--- src/rtl/jianpan_saomiao_pkg.sv ---
// Shared definitions for the keypad scanner: debounce states, frame results
// and the idle row drive pattern.
package jianpan_saomiao_pkg;

  typedef enum logic [1:0] {
    ST_IDLE,
    ST_CAND,
    ST_PRESSED,
    ST_REL
  } deb_state_e;

  typedef enum logic [1:0] {
    RES_NONE,
    RES_SINGLE,
    RES_MULTI
  } frame_res_e;

  localparam logic [3:0] ROW_IDLE = 4'b1111;

  // Active-low one-hot row drive for a row index.
  function automatic logic [3:0] row_drive(input logic [1:0] idx);
    return ~(4'b0001 << idx);
  endfunction

endpackage

--- src/rtl/jianpan_saomiao_anjian_xiaodou.sv ---
// Per-frame debounce FSM: turns a stream of frame results into one accepted
// key event per physical press, with a matching debounced release.
module anjian_xiaodou
  import jianpan_saomiao_pkg::*;
#(
  parameter int unsigned DEBOUNCE_FRAMES = 3
) (
  input  logic       clk,
  input  logic       rst,
  input  logic       en,
  input  logic       frame_strobe,
  input  frame_res_e result,
  input  logic [3:0] key,
  output logic [3:0] key_code,
  output logic       key_valid,
  output logic       key_held
);

  localparam logic [3:0] DF = 4'(DEBOUNCE_FRAMES);

  deb_state_e state, state_n;
  logic [3:0] cnt, cnt_n, cnt_inc;
  logic [3:0] cand, cand_n;
  logic [3:0] code_n;
  logic       valid_n, held_n;

  always_ff @(posedge clk) begin
    if (rst) begin
      state     <= ST_IDLE;
      cnt       <= '0;
      cand      <= '0;
      key_code  <= '0;
      key_valid <= 1'b0;
      key_held  <= 1'b0;
    end else if (!en) begin
      // key_code deliberately survives a disable; only reset clears it.
      state     <= ST_IDLE;
      cnt       <= '0;
      cand      <= '0;
      key_valid <= 1'b0;
      key_held  <= 1'b0;
    end else begin
      state     <= state_n;
      cnt       <= cnt_n;
      cand      <= cand_n;
      key_code  <= code_n;
      key_valid <= valid_n;
      key_held  <= held_n;
    end
  end

  always_comb begin
    state_n = state;
    cnt_n   = cnt;
    cand_n  = cand;
    code_n  = key_code;
    valid_n = 1'b0;
    held_n  = key_held;
    cnt_inc = (cnt == 4'hF) ? cnt : cnt + 4'd1;
    if (frame_strobe) begin
      unique case (state)
        ST_IDLE: begin
          if (result == RES_SINGLE) begin
            cand_n = key;
            if (DF <= 4'd1) begin
              state_n = ST_PRESSED;
              code_n  = key;
              valid_n = 1'b1;
              held_n  = 1'b1;
              cnt_n   = '0;
            end else begin
              state_n = ST_CAND;
              cnt_n   = 4'd1;
            end
          end
        end
        ST_CAND: begin
          if (result == RES_SINGLE && key == cand) begin
            if (cnt_inc >= DF) begin
              state_n = ST_PRESSED;
              code_n  = cand;
              valid_n = 1'b1;
              held_n  = 1'b1;
              cnt_n   = '0;
            end else begin
              cnt_n = cnt_inc;
            end
          end else begin
            state_n = ST_IDLE;
            cnt_n   = '0;
          end
        end
        ST_PRESSED: begin
          if (result == RES_NONE) begin
            if (DF <= 4'd1) begin
              state_n = ST_IDLE;
              held_n  = 1'b0;
              cnt_n   = '0;
            end else begin
              state_n = ST_REL;
              cnt_n   = 4'd1;
            end
          end
        end
        ST_REL: begin
          if (result == RES_NONE) begin
            if (cnt_inc >= DF) begin
              state_n = ST_IDLE;
              held_n  = 1'b0;
              cnt_n   = '0;
            end else begin
              cnt_n = cnt_inc;
            end
          end else begin
            state_n = ST_PRESSED;
            cnt_n   = '0;
          end
        end
        default: state_n = ST_IDLE;
      endcase
    end
  end

endmodule

--- src/rtl/jianpan_saomiao.sv ---
// 4x4 keypad scanner: drives rows, synchronizes the column lines and
// classifies each full scan frame before handing it to the debouncer.
module jianpan_saomiao
  import jianpan_saomiao_pkg::*;
#(
  parameter int unsigned SCAN_DIV        = 16,
  parameter int unsigned DEBOUNCE_FRAMES = 3
) (
  input  logic       clk,
  input  logic       rst,
  input  logic       en,
  input  logic [3:0] col,
  output logic [3:0] row,
  output logic [3:0] key_code,
  output logic       key_valid,
  output logic       key_held
);

  localparam int unsigned DW = $clog2(SCAN_DIV);
  localparam logic [DW-1:0] DWELL_LAST = DW'(SCAN_DIV - 1);

  logic          active;
  logic [DW-1:0] dwell;
  logic [1:0]    idx;
  logic [3:0]    col_s1, col_s2;
  logic [1:0]    low_cnt;
  logic [3:0]    acc_key;

  logic [3:0]    hits;
  logic [2:0]    row_cnt, sum;
  logic [1:0]    row_col, merged_cnt;
  logic [3:0]    merged_key;
  logic          sample, frame_strobe;
  frame_res_e    result;

  always_ff @(posedge clk) begin
    if (rst) begin
      col_s1 <= '1;
      col_s2 <= '1;
    end else begin
      col_s1 <= col;
      col_s2 <= col_s1;
    end
  end

  // active lags en by one edge so the first row appears one cycle after enable.
  always_ff @(posedge clk) begin
    if (rst || !en) begin
      active  <= 1'b0;
      dwell   <= '0;
      idx     <= '0;
      low_cnt <= '0;
      acc_key <= '0;
    end else begin
      active <= 1'b1;
      if (active) begin
        if (dwell == DWELL_LAST) begin
          dwell <= '0;
          idx   <= idx + 2'd1;
        end else begin
          dwell <= dwell + DW'(1);
        end
        if (sample) begin
          if (idx == 2'd3) begin
            low_cnt <= '0;
            acc_key <= '0;
          end else begin
            low_cnt <= merged_cnt;
            acc_key <= merged_key;
          end
        end
      end
    end
  end

  always_comb begin
    row = active ? row_drive(idx) : ROW_IDLE;
  end

  // Low-bit count saturates at 2: anything beyond one key is ghosting-ambiguous.
  always_comb begin
    hits    = ~col_s2;
    row_cnt = '0;
    row_col = '0;
    for (int unsigned c = 0; c < 4; c++) begin
      if (hits[c]) begin
        row_cnt = row_cnt + 3'd1;
        row_col = 2'(c);
      end
    end
    sum        = {1'b0, low_cnt} + row_cnt;
    merged_cnt = (sum >= 3'd2) ? 2'd2 : sum[1:0];
    merged_key = (low_cnt == 2'd0 && row_cnt == 3'd1) ? {idx, row_col} : acc_key;
    sample       = active && (dwell == DWELL_LAST);
    frame_strobe = sample && (idx == 2'd3);
    if (merged_cnt == 2'd0) begin
      result = RES_NONE;
    end else if (merged_cnt == 2'd1) begin
      result = RES_SINGLE;
    end else begin
      result = RES_MULTI;
    end
  end

  anjian_xiaodou #(
    .DEBOUNCE_FRAMES(DEBOUNCE_FRAMES)
  ) u_xiaodou (
    .clk         (clk),
    .rst         (rst),
    .en          (en),
    .frame_strobe(frame_strobe),
    .result      (result),
    .key         (merged_key),
    .key_code    (key_code),
    .key_valid   (key_valid),
    .key_held    (key_held)
  );

endmodule
--- config.mk ---
export PLATFORM = ihp-sg13g2
export DESIGN_NAME = jianpan_saomiao
export DESIGN_NICKNAME = d
export VERILOG_FILES = /design/src/rtl/jianpan_saomiao_pkg.sv /design/src/rtl/jianpan_saomiao_anjian_xiaodou.sv /design/src/rtl/jianpan_saomiao.sv
export SDC_FILE = /design/constraint.sdc
export NUM_CORES = 1
export LEC_CHECK = 0
export ABC_CLOCK_PERIOD_IN_PS = 2240
export BUFFER_PORTS_ARGS = -buffer_cell sg13g2_buf_2
export CORE_UTILIZATION = 28
export CTS_CLUSTER_DIAMETER = 100
export CTS_CLUSTER_SIZE = 7
export DETAILED_ROUTE_END_ITERATION = 7
export GPL_ROUTABILITY_DRIVEN = 0
export PLACE_DENSITY = 0.47
export SLEW_MARGIN = 20
export SYNTH_ARGS = -nofsm -noshare
export SYNTH_HDL_FRONTEND = slang
export SYNTH_SLANG_ARGS = --single-unit
export TNS_END_PERCENT = 100
--- constraint.sdc ---
create_clock -name clk -period 2.24 [get_ports clk]
set_input_delay 0.112 -clock clk [delete_from_list [all_inputs] [get_ports clk]]
set_output_delay 0.112 -clock clk [all_outputs]
set_load 0.01 [all_outputs]
==> impl_metrics.ini, run 1 <==
[layout]
syn_to_final_growth_pct = 12.9
fin_nets = 276
diodes = 0
drive_above_1_share_pct = 11.8
utilization_pct = 32.2

[critical_path]
crit_path_end_kind = flip-flop
r2r_start = col_s2[2]$_SDFF_PP1_
r2r-end = u_xiaodou.key_code[2]$_SDFFE_PP0P_
r2r_slack_ps = 470
r2r_cells = 8
cp-startpoint = col_s2[2]$_SDFF_PP1_
start_kind = flip-flop
critPathKind = flip-flop to flip-flop
crit_fanout = 7
crit_end = u_xiaodou.key_code[2]$_SDFFE_PP0P_
cp.required_ps = 2350
arrival_ps = 1880

[synth]
ys_ff_latch = 35
ys.flop_type = dfrbpq_1
yosysWarnings = 1
syn_inst = 210
synth-seq-area-share_pct = 49.5
synth.top_cell.area_share_pct = 49.5
ys_types = 33
avgSynthCellArea_um2 = 16.5
synth.area.top_cells = dfrbpq_1 49%, a21oi_1 4.7%, nor2_1 4.2%
synth_most_common_cell = dfrbpq_1
yosysTopAreaCell = dfrbpq_1
syn_area_um2 = 3470
synth_commonest_cells = 35 x dfrbpq_1, 20 x nor2_1, 18 x a21oi_1

[global_routing]
antenna_found_initial = 0
grt_usage_pct = 3.93
grt_pass1_wl_um = 9290
overflow = 0
grt_pass1_vias = 1586
grt_max_degree = 9

[timing]
worst_slew_pin_slew_ps = 293
hold_viol = 0
post-route-period-util_pct = 79.2
drv_slew = 0
finalSetupTns_ps = 0
drv_fanout = 0
clock_skew_ps = 5.72
max_slew_margin_pct = 88.3
rsz0062_at_grt = no
clock.fmax_ghz = 0.563
min_period_ps = 1770
finalSetupViolCount = 0

[clocking]
cts_htree_levels = 3
insertion_delay_ps = 230
cts_resized = 0
clock-sinks = 35
cts_inserted_buffers = 9
cts_tree = built
clk_pin_slew_ps = 40
clockRootBuffer = buf_4
cts_setup_buffers = 0
cts_hold_buf = 0
clk_path_buf_depth = 2

[die]
die_h_um = 146
fp-row-count = 29
start_util_pct = 28.5
die_area_um2 = 21400
io_pins = 17
coreArea_um2 = 12200
tap_cells = 0
die_w_um = 146

[detailed_routing]
drc = 0
firstDrtPassIters = 4
drtAntennaViolNets = 0
via_per_inst = 5.59
vias = 1521
routed_wl_um = 5600
first_iter_violations = 54
avgRoutedWirePerCell_um = 20.6

[status]
run_status = finished, final reports clean

[run]
drv_cap = 0

[placement]
place_hpwl_um = 4290
io_buffers = 16

[power]
leakage_nw = 522
power_density_nw_per_um2 = 309
vdd_drop_max_uv = 3020

[min_path]
min_path_type = primary input to flip-flop
## critical path: stages (launching register included)
cell,delay (ps)
dfrbpq_1,250
and2_2,160
buf_1,130
a22oi_1,150
or4_1,230
a221oi_1,190
and4_1,300
nand4_1,150
a21oi_1,90
## placed cells by master, fill, tap and decap left out, drive strengths merged, types with 2 or more instances in the layout
cell / synthesis / routed
nand3b: 2 / 2
and2: 2 / 2
dfrbpq: 35 / 35
nand2b: 10 / 10
tiehi: 1 / 35
mux2: 2 / 2
nor2b: 3 / 3
a21oi: 18 / 18
nand4: 10 / 10
nand3: 7 / 7
and4: 2 / 2
xor2: 9 / 9
a221oi: 3 / 3
buf: 9 / 32
nor2: 21 / 21
a21o: 2 / 2
o21ai: 16 / 16
a22oi: 6 / 6
inv: 9 / 14
or2: 17 / 17
xnor2: 3 / 3
nand2: 17 / 17
nor3: 3 / 3
## worst min-delay path by stage
stage | end | cells past startpoint | start | slack (ps)
2_1_floorplan | col_s1[0]$_SDFF_PP1_ | 1 | col[0] | 220
4_1_cts | col_s1[0]$_SDFF_PP1_ | 2 | col[0] | 30
3_5_place_dp | col_s2[3]$_SDFF_PP1_ | 1 | col_s1[3]$_SDFF_PP1_ | 270
3_3_place_gp | col_s2[1]$_SDFF_PP1_ | 1 | col_s1[1]$_SDFF_PP1_ | 270
5_1_grt | col_s1[1]$_SDFF_PP1_ | 2 | col[1] | 20
6_report | col_s1[3]$_SDFF_PP1_ | 2 | col[3] | 50
## flip-flops by register name (all words and copies together), names as in the netlist
signal               count
u_xiaodou.cand           4
low_cnt                  2
u_xiaodou.state          2
dwell                    4
active                   1
u_xiaodou.key_held       1
col_s1                   4
u_xiaodou.cnt            2
u_xiaodou.key_code       4
acc_key                  4
u_xiaodou.key_valid      1
col_s2                   4
idx                      2
## metal layers
layer	GRT usage, %	up-vias	wire length, µm
Metal2	8.90	661	2700
Metal3	7.01	21	2750
Metal4	0	2	122
Metal1	-	837	-
Metal5	0	-	20
## logic make-up (layout without fill, tap and decap cells)
logic type | after synthesis | after routing | synth area share [%]
AO/OA/AOI/OAI | 45 | 45 | 12.8
XOR/XNOR | 12 | 12 | 5.03
buffers and inverters | 18 | 46 | 5.81
AND/OR/NAND/NOR | 97 | 97 | 25.7
multiplexers | 2 | 2 | 1.05
flip-flops | 35 | 35 | 49.5
other | 1 | 35 | 0.209
## stage by stage
stage | area (µm²) | hold slack [ps] | setup slack, ps | total power (W) | cells
3_5_place_dp | 3760 | 269 | 476 | 0.000914 | 258
2_1_floorplan | 3710 | 217 | 729 | 0.000908 | 244
6_report | 3910 | 48.8 | 465 | 0.00121 | 272
4_1_cts | 3910 | 33.2 | 465 | 0.00122 | 272
3_3_place_gp | 3760 | 273 | 529 | 0.000915 | 258
5_1_grt | 3910 | 18.9 | 289 | 0.00126 | 272
## final cells by class
cell class / instances / area (µm²)
clock buffer: 9 / 131
clock inverter: 5 / 27.2
fill: 830 / 8240
inverter: 9 / 49.0
multi-input combinational: 156 / 1540
sequential: 35 / 1710
tie: 35 / 254
timing repair buffer: 23 / 196
## power breakdown
part | switching [W] | total, W | internal, W
combinational | 0.0000381 | 0.0000619 | 0.0000239
sequential | 0.00000484 | 0.000844 | 0.000839
clock | 0.000148 | 0.000302 | 0.000154
Note: power is estimated with default switching activity, not from simulation.
==> run 2: changes to the inputs <==
- ABC_CLOCK_PERIOD_IN_PS: 2240 -> 1800
- clock period: 2.24 -> 1.8 ns (I/O delays scaled with it)
==> run 2 against run 1 <==
Via count is 1.3% lower; clock power increased by 25%; cell count up 0.74%; power increased by 25%; wire length grew 0.86%; global-route usage hardly changed; critical path type unchanged.
==> impl_metrics.ini, run 2 (synthesis results as in run 1) <==
[status]
run_status = finished, final reports clean

[detailed_routing]
routed_wl_um = 5640
wl_metal2_um = 2770
via_per_inst = 5.48
wl_metal3_um = 2790
routed-wl-metal4_um = 86
drc = 0
avgRoutedWirePerCell_um = 20.6
firstDrtPassIters = 4
drtAntennaViolNets = 0
first_iter_violations = 74
vias = 1501

[critical_path]
crit_slowest_cell = and4_2
start_kind = flip-flop
r2r_slack_ps = 140
arrival_ps = 1750
critPathMaxStageDelay_ps = 290
cp.required_ps = 1900
crit_path_end_kind = flip-flop
r2r-end = u_xiaodou.key_code[0]$_SDFFE_PP0P_
crit_fanout = 7
r2r_start = col_s2[2]$_SDFF_PP1_
r2r_cells = 7
critPathKind = flip-flop to flip-flop
path_cells = and2_2 > a22oi_1 > or4_1 > a221oi_1 > and4_2 > nand4_1 > a21oi_1

[power]
leakage_nw = 522
switching_share_pct = 15.8
cell_internal_pwr_w = 0.00127
vdd_drop_max_uv = 4200
power.switching_w = 0.000238
power_density_nw_per_um2 = 383
comb_power_share_pct = 5.3
seqPwrFrac_pct = 69.7
p_clk_share_pct = 25.0
p_total_w = 0.00151

[run]
drv_cap = 0

[min_path]
min_path_type = primary input to flip-flop
hold_path_depth = 2
whs_endpoint = u_xiaodou.key_code[2]$_SDFFE_PP0P_
min_from = rst

[timing]
clock.fmax_ghz = 0.604
drv_slew = 0
min_period_ps = 1660
holdWs_ps = 20.4
post-route-period-util_pct = 92.0
clock_skew_ps = 4.71
max_slew_margin_pct = 88.7
setup_slack_ps = 144
hold_viol = 0
finalSetupViolCount = 0
drv_fanout = 0
worst_slew_pin_slew_ps = 285
rsz0062_at_grt = yes

[global_routing]
grt_max_degree = 9
grt_usage_pct = 3.97
grt_pass1_wl_um = 9250
grt_pass1_vias = 1568
overflow = 0
antenna_found_initial = 0

[clocking]
cts_inserted_buffers = 9
clk_pin_slew_ps = 40
clock-sinks = 35
clockRootBuffer = buf_4
insertion_delay_ps = 220
cts_htree_levels = 3
clk_path_buf_depth = 2
cts_tree = built

[layout]
mostFrequentLayoutCells = 35 x dfrbpq_1, 35 x tiehi, 20 x nor2_1
drive_above_1_share_pct = 12.4
fin_nets = 278
seq_area_um2 = 1710
syn_to_final_growth_pct = 13.6
diodes = 0
multi_input_area_um2 = 1540
nFillCells = 829
utilization_pct = 32.4

[placement]
place_hpwl_um = 4330
place_ws_ps = 148
io_buffers = 16

[die]
fp-row-count = 29
start_util_pct = 28.5
coreArea_um2 = 12200
die_area_um2 = 21400
die_h_um = 146
tap_cells = 0
io_pins = 17
die_w_um = 146
-- run 2: changes by cell type in the layout (fill, tap and decap cells not counted), sizes merged --
cell and change:
buf +2
-- run 2: through the flow --
step	cell area [µm²]	setup TNS, ps	instances
finish	3940	0	274
detailed placement	3760	0	259
floorplan	3710	0	244
CTS	3920	0	273
global route	3940	-3.50	274
global placement	3760	0	259
-- run 2: worst max path at each step --
stage                         startpoint                            endpoint  slack (ps)  cells past startpoint
floorplan           col_s2[2]$_SDFF_PP1_  u_xiaodou.key_code[0]$_SDFFE_PP0P_         290                      9
global placement    col_s2[2]$_SDFF_PP1_  u_xiaodou.key_code[1]$_SDFFE_PP0P_         160                      7
detailed placement  col_s2[2]$_SDFF_PP1_  u_xiaodou.key_code[2]$_SDFFE_PP0P_         150                      7
CTS                 col_s2[2]$_SDFF_PP1_  u_xiaodou.key_code[3]$_SDFFE_PP0P_         120                      7
global route        col_s2[2]$_SDFF_PP1_  u_xiaodou.key_code[1]$_SDFFE_PP0P_          -4                      7
finish              col_s2[2]$_SDFF_PP1_  u_xiaodou.key_code[0]$_SDFFE_PP0P_         140                      7
-- run 2: power groups by stage --
| stage | Sequential (W) | Clock, W | Combinational (W) |
|---|---|---|---|
| floorplan | 0.00106 | 0 | 0.0000690 |
| global placement | 0.00106 | 0 | 0.0000767 |
| detailed placement | 0.00106 | 0 | 0.0000762 |
| CTS | 0.00105 | 0.000401 | 0.0000767 |
| global route | 0.00105 | 0.000441 | 0.0000905 |
| finish | 0.00105 | 0.000377 | 0.0000800 |
-- run 2: per-layer routing --
layer | GRT usage (%) | part of all wire, %
Metal5 | 0 | 0
Metal4 | 0 | 1.5
Metal2 | 9.09 | 49
Metal3 | 7.01 | 49
-- run 2: worst max-delay path, delay by kind of cell (launching register included) --
| family | cells | cell delay, ps |
|---|---|---|
| simple gates | 4 | 830 |
| flops | 1 | 250 |
| compound gates | 3 | 450 |
-- run 2: timing repair --
action,4_1_cts,5_1_grt
resized for setup,0,1
setup endpoints to repair,0,4
setup buffers,0,1
hold buffers,0,0
-- run 2: cell type report --
cell class                      count  area share, %
Tie cell                           35           6.45
Clock inverter                      5          0.691
Sequential cell                    35           43.5
Clock buffer                        9           3.32
Multi-Input combinational cell    156           39.2
Inverter                            9           1.24
Timing Repair Buffer               25           5.53
==> run 3: changes to the inputs <==
- ABC_CLOCK_PERIOD_IN_PS: 1800 -> 1550
- clock period: 1.8 -> 1.55 ns (I/O delays scaled with it)
==> run 3 against run 2 <==
Worst setup slack worse by 78 ps; sequential power up 16%; wire length up 6.8%; hold slack worse by 5.4 ps; design area up 5.2%; largest power group unchanged.
==> impl_metrics.ini, run 3 (synthesis results as in run 1) <==
[critical_path]
crit_fanout = 6
arrival_ps = 1590
critPathMaxStageDelay_ps = 270
start_kind = flip-flop
crit_slowest_cell = and4_2
path_delay_family = simple AND/OR/NAND/NOR gates
crit_top_cell = a22oi_1
cp.required_ps = 1650
crit_path_end_kind = flip-flop
critPathKind = flip-flop to flip-flop
path_cells = xor2_1 > a22oi_1 > or4_1 > a221oi_1 > and4_2 > buf_2 > a22oi_1 > nor2_1
path_buf_inv = 1

[layout]
nFillCells = 818
finalInstanceArea_um2 = 4140
syn_to_final_growth_pct = 19.5
layout_commonest_cell = tiehi
diodes = 0
drive_above_1_share_pct = 16.3
fin_nets = 298
multi_input_area_um2 = 1550
mostFrequentLayoutCells = 35 x tiehi, 31 x dfrbpq_1, 24 x buf_2
seq_area_um2 = 1720
instances_no_fill = 294

[global_routing]
top_usage_layer = Metal2
grt_max_degree = 9
grt_util_metal4_pct = 0
use_metal3_pct = 7.22
antenna_found_initial = 0
overflow = 0
grt_usage_pct = 4.12
grt_use_metal2_pct = 9.48
grt_pass1_wl_um = 9800
grt_pass1_vias = 1655

[power]
power_density_nw_per_um2 = 429
leakage_nw = 511
vdd_drop_max_uv = 3500

[timing]
worst_slew_pin_slew_ps = 258
finalSetupViolCount = 0
drv_fanout = 0
hold_viol = 0
drv_slew = 0
clock_skew_ps = 6.74
rsz0062_at_grt = yes
post-route-period-util_pct = 95.7
setup_slack_ps = 66.1
holdWs_ps = 15.0
max_slew_margin_pct = 89.7
clock.fmax_ghz = 0.674
min_period_ps = 1480

[placement]
place_area_um2 = 3880
dpl.cell_count = 274
place_ws_ps = 15.0
io_buffers = 16
place_hpwl_um = 4560

[detailed_routing]
avgRoutedWirePerCell_um = 20.5
first_iter_violations = 83
via_per_inst = 5.38
firstDrtPassIters = 4
routed_wl_um = 6030
drc = 0
drtAntennaViolNets = 0
vias = 1582

[clocking]
cts_tree = built
clk_pin_slew_ps = 40
insertion_delay_ps = 230
cts_htree_levels = 3
clockRootBuffer = buf_4
clk_path_buf_depth = 2
clock-sinks = 35
cts_inserted_buffers = 9

[run]
drv_cap = 0

[die]
coreArea_um2 = 12200
io_pins = 17
tap_cells = 0
start_util_pct = 28.5
die_h_um = 146
die_area_um2 = 21400
fp-row-count = 29
die_w_um = 146

[status]
run_status = finished, final reports clean

[min_path]
min_path_type = primary input to flip-flop
==> run 3: power breakdown <==
group          total, W  internal (W)  switching, W
Clock          0.000446      0.000222      0.000223
Sequential      0.00122       0.00121    0.00000368
Combinational  0.000113     0.0000486     0.0000643
Total           0.00178       0.00148      0.000291
==> run 3: worst reg2reg max path, stage delays in order, from the launching register on <==
cell and delay, ps:
dfrbpq_2 200, xor2_1 120, a22oi_1 120, or4_1 220, a221oi_1 170, and4_2 270
buf_2 110, a22oi_1 80, nor2_1 70
==> run 3: final timing paths <==
| path | start | endpoint | slack, ps | cells after the start |
|---|---|---|---|---|
| max | col_s2[2]$_SDFF_PP1_ | u_xiaodou.state[0]$_SDFFE_PP0P_ | 70 | 8 |
| min | col[0] | col_s1[0]$_SDFF_PP1_ | 10 | 2 |
| max reg2reg | col_s2[2]$_SDFF_PP1_ | u_xiaodou.state[0]$_SDFFE_PP0P_ | 70 | 8 |
| min reg2reg | col_s1[1]$_SDFF_PP1_ | col_s2[1]$_SDFF_PP1_ | 290 | 1 |
==> run 3: final cells by class <==
class	count	area share (%)
timing repair buffer	45	9.94
tie	35	6.13
clock buffer	9	3.15
inverter	9	1.18
clock inverter	5	0.657
sequential	35	41.6
multi-input combinational	156	37.4
==> run 3: layer usage <==
layer   up-vias  wire, µm
Metal5        -         0
Metal4        0        21
Metal3        8      2880
Metal2      690      3120
Metal1      884         -
==> run 3: metrics by stage <==
step                TNS, ps  utilization [%]  total power [W]
floorplan                 0                -          0.00131
global placement          0             32.0          0.00133
detailed placement        0             32.0          0.00133
CTS                       0             33.3          0.00178
global route           -560             34.1          0.00185
finish                    0             34.1          0.00178
==> run 3: timing repair <==
action,in CTS,in global routing
hold endpoints to repair,0,2
setup buffers,0,4
hold buffers,0,2
pin swaps,0,17
gates cloned,0,0
resized for setup,1,10
endpoints found under the setup margin,1,10
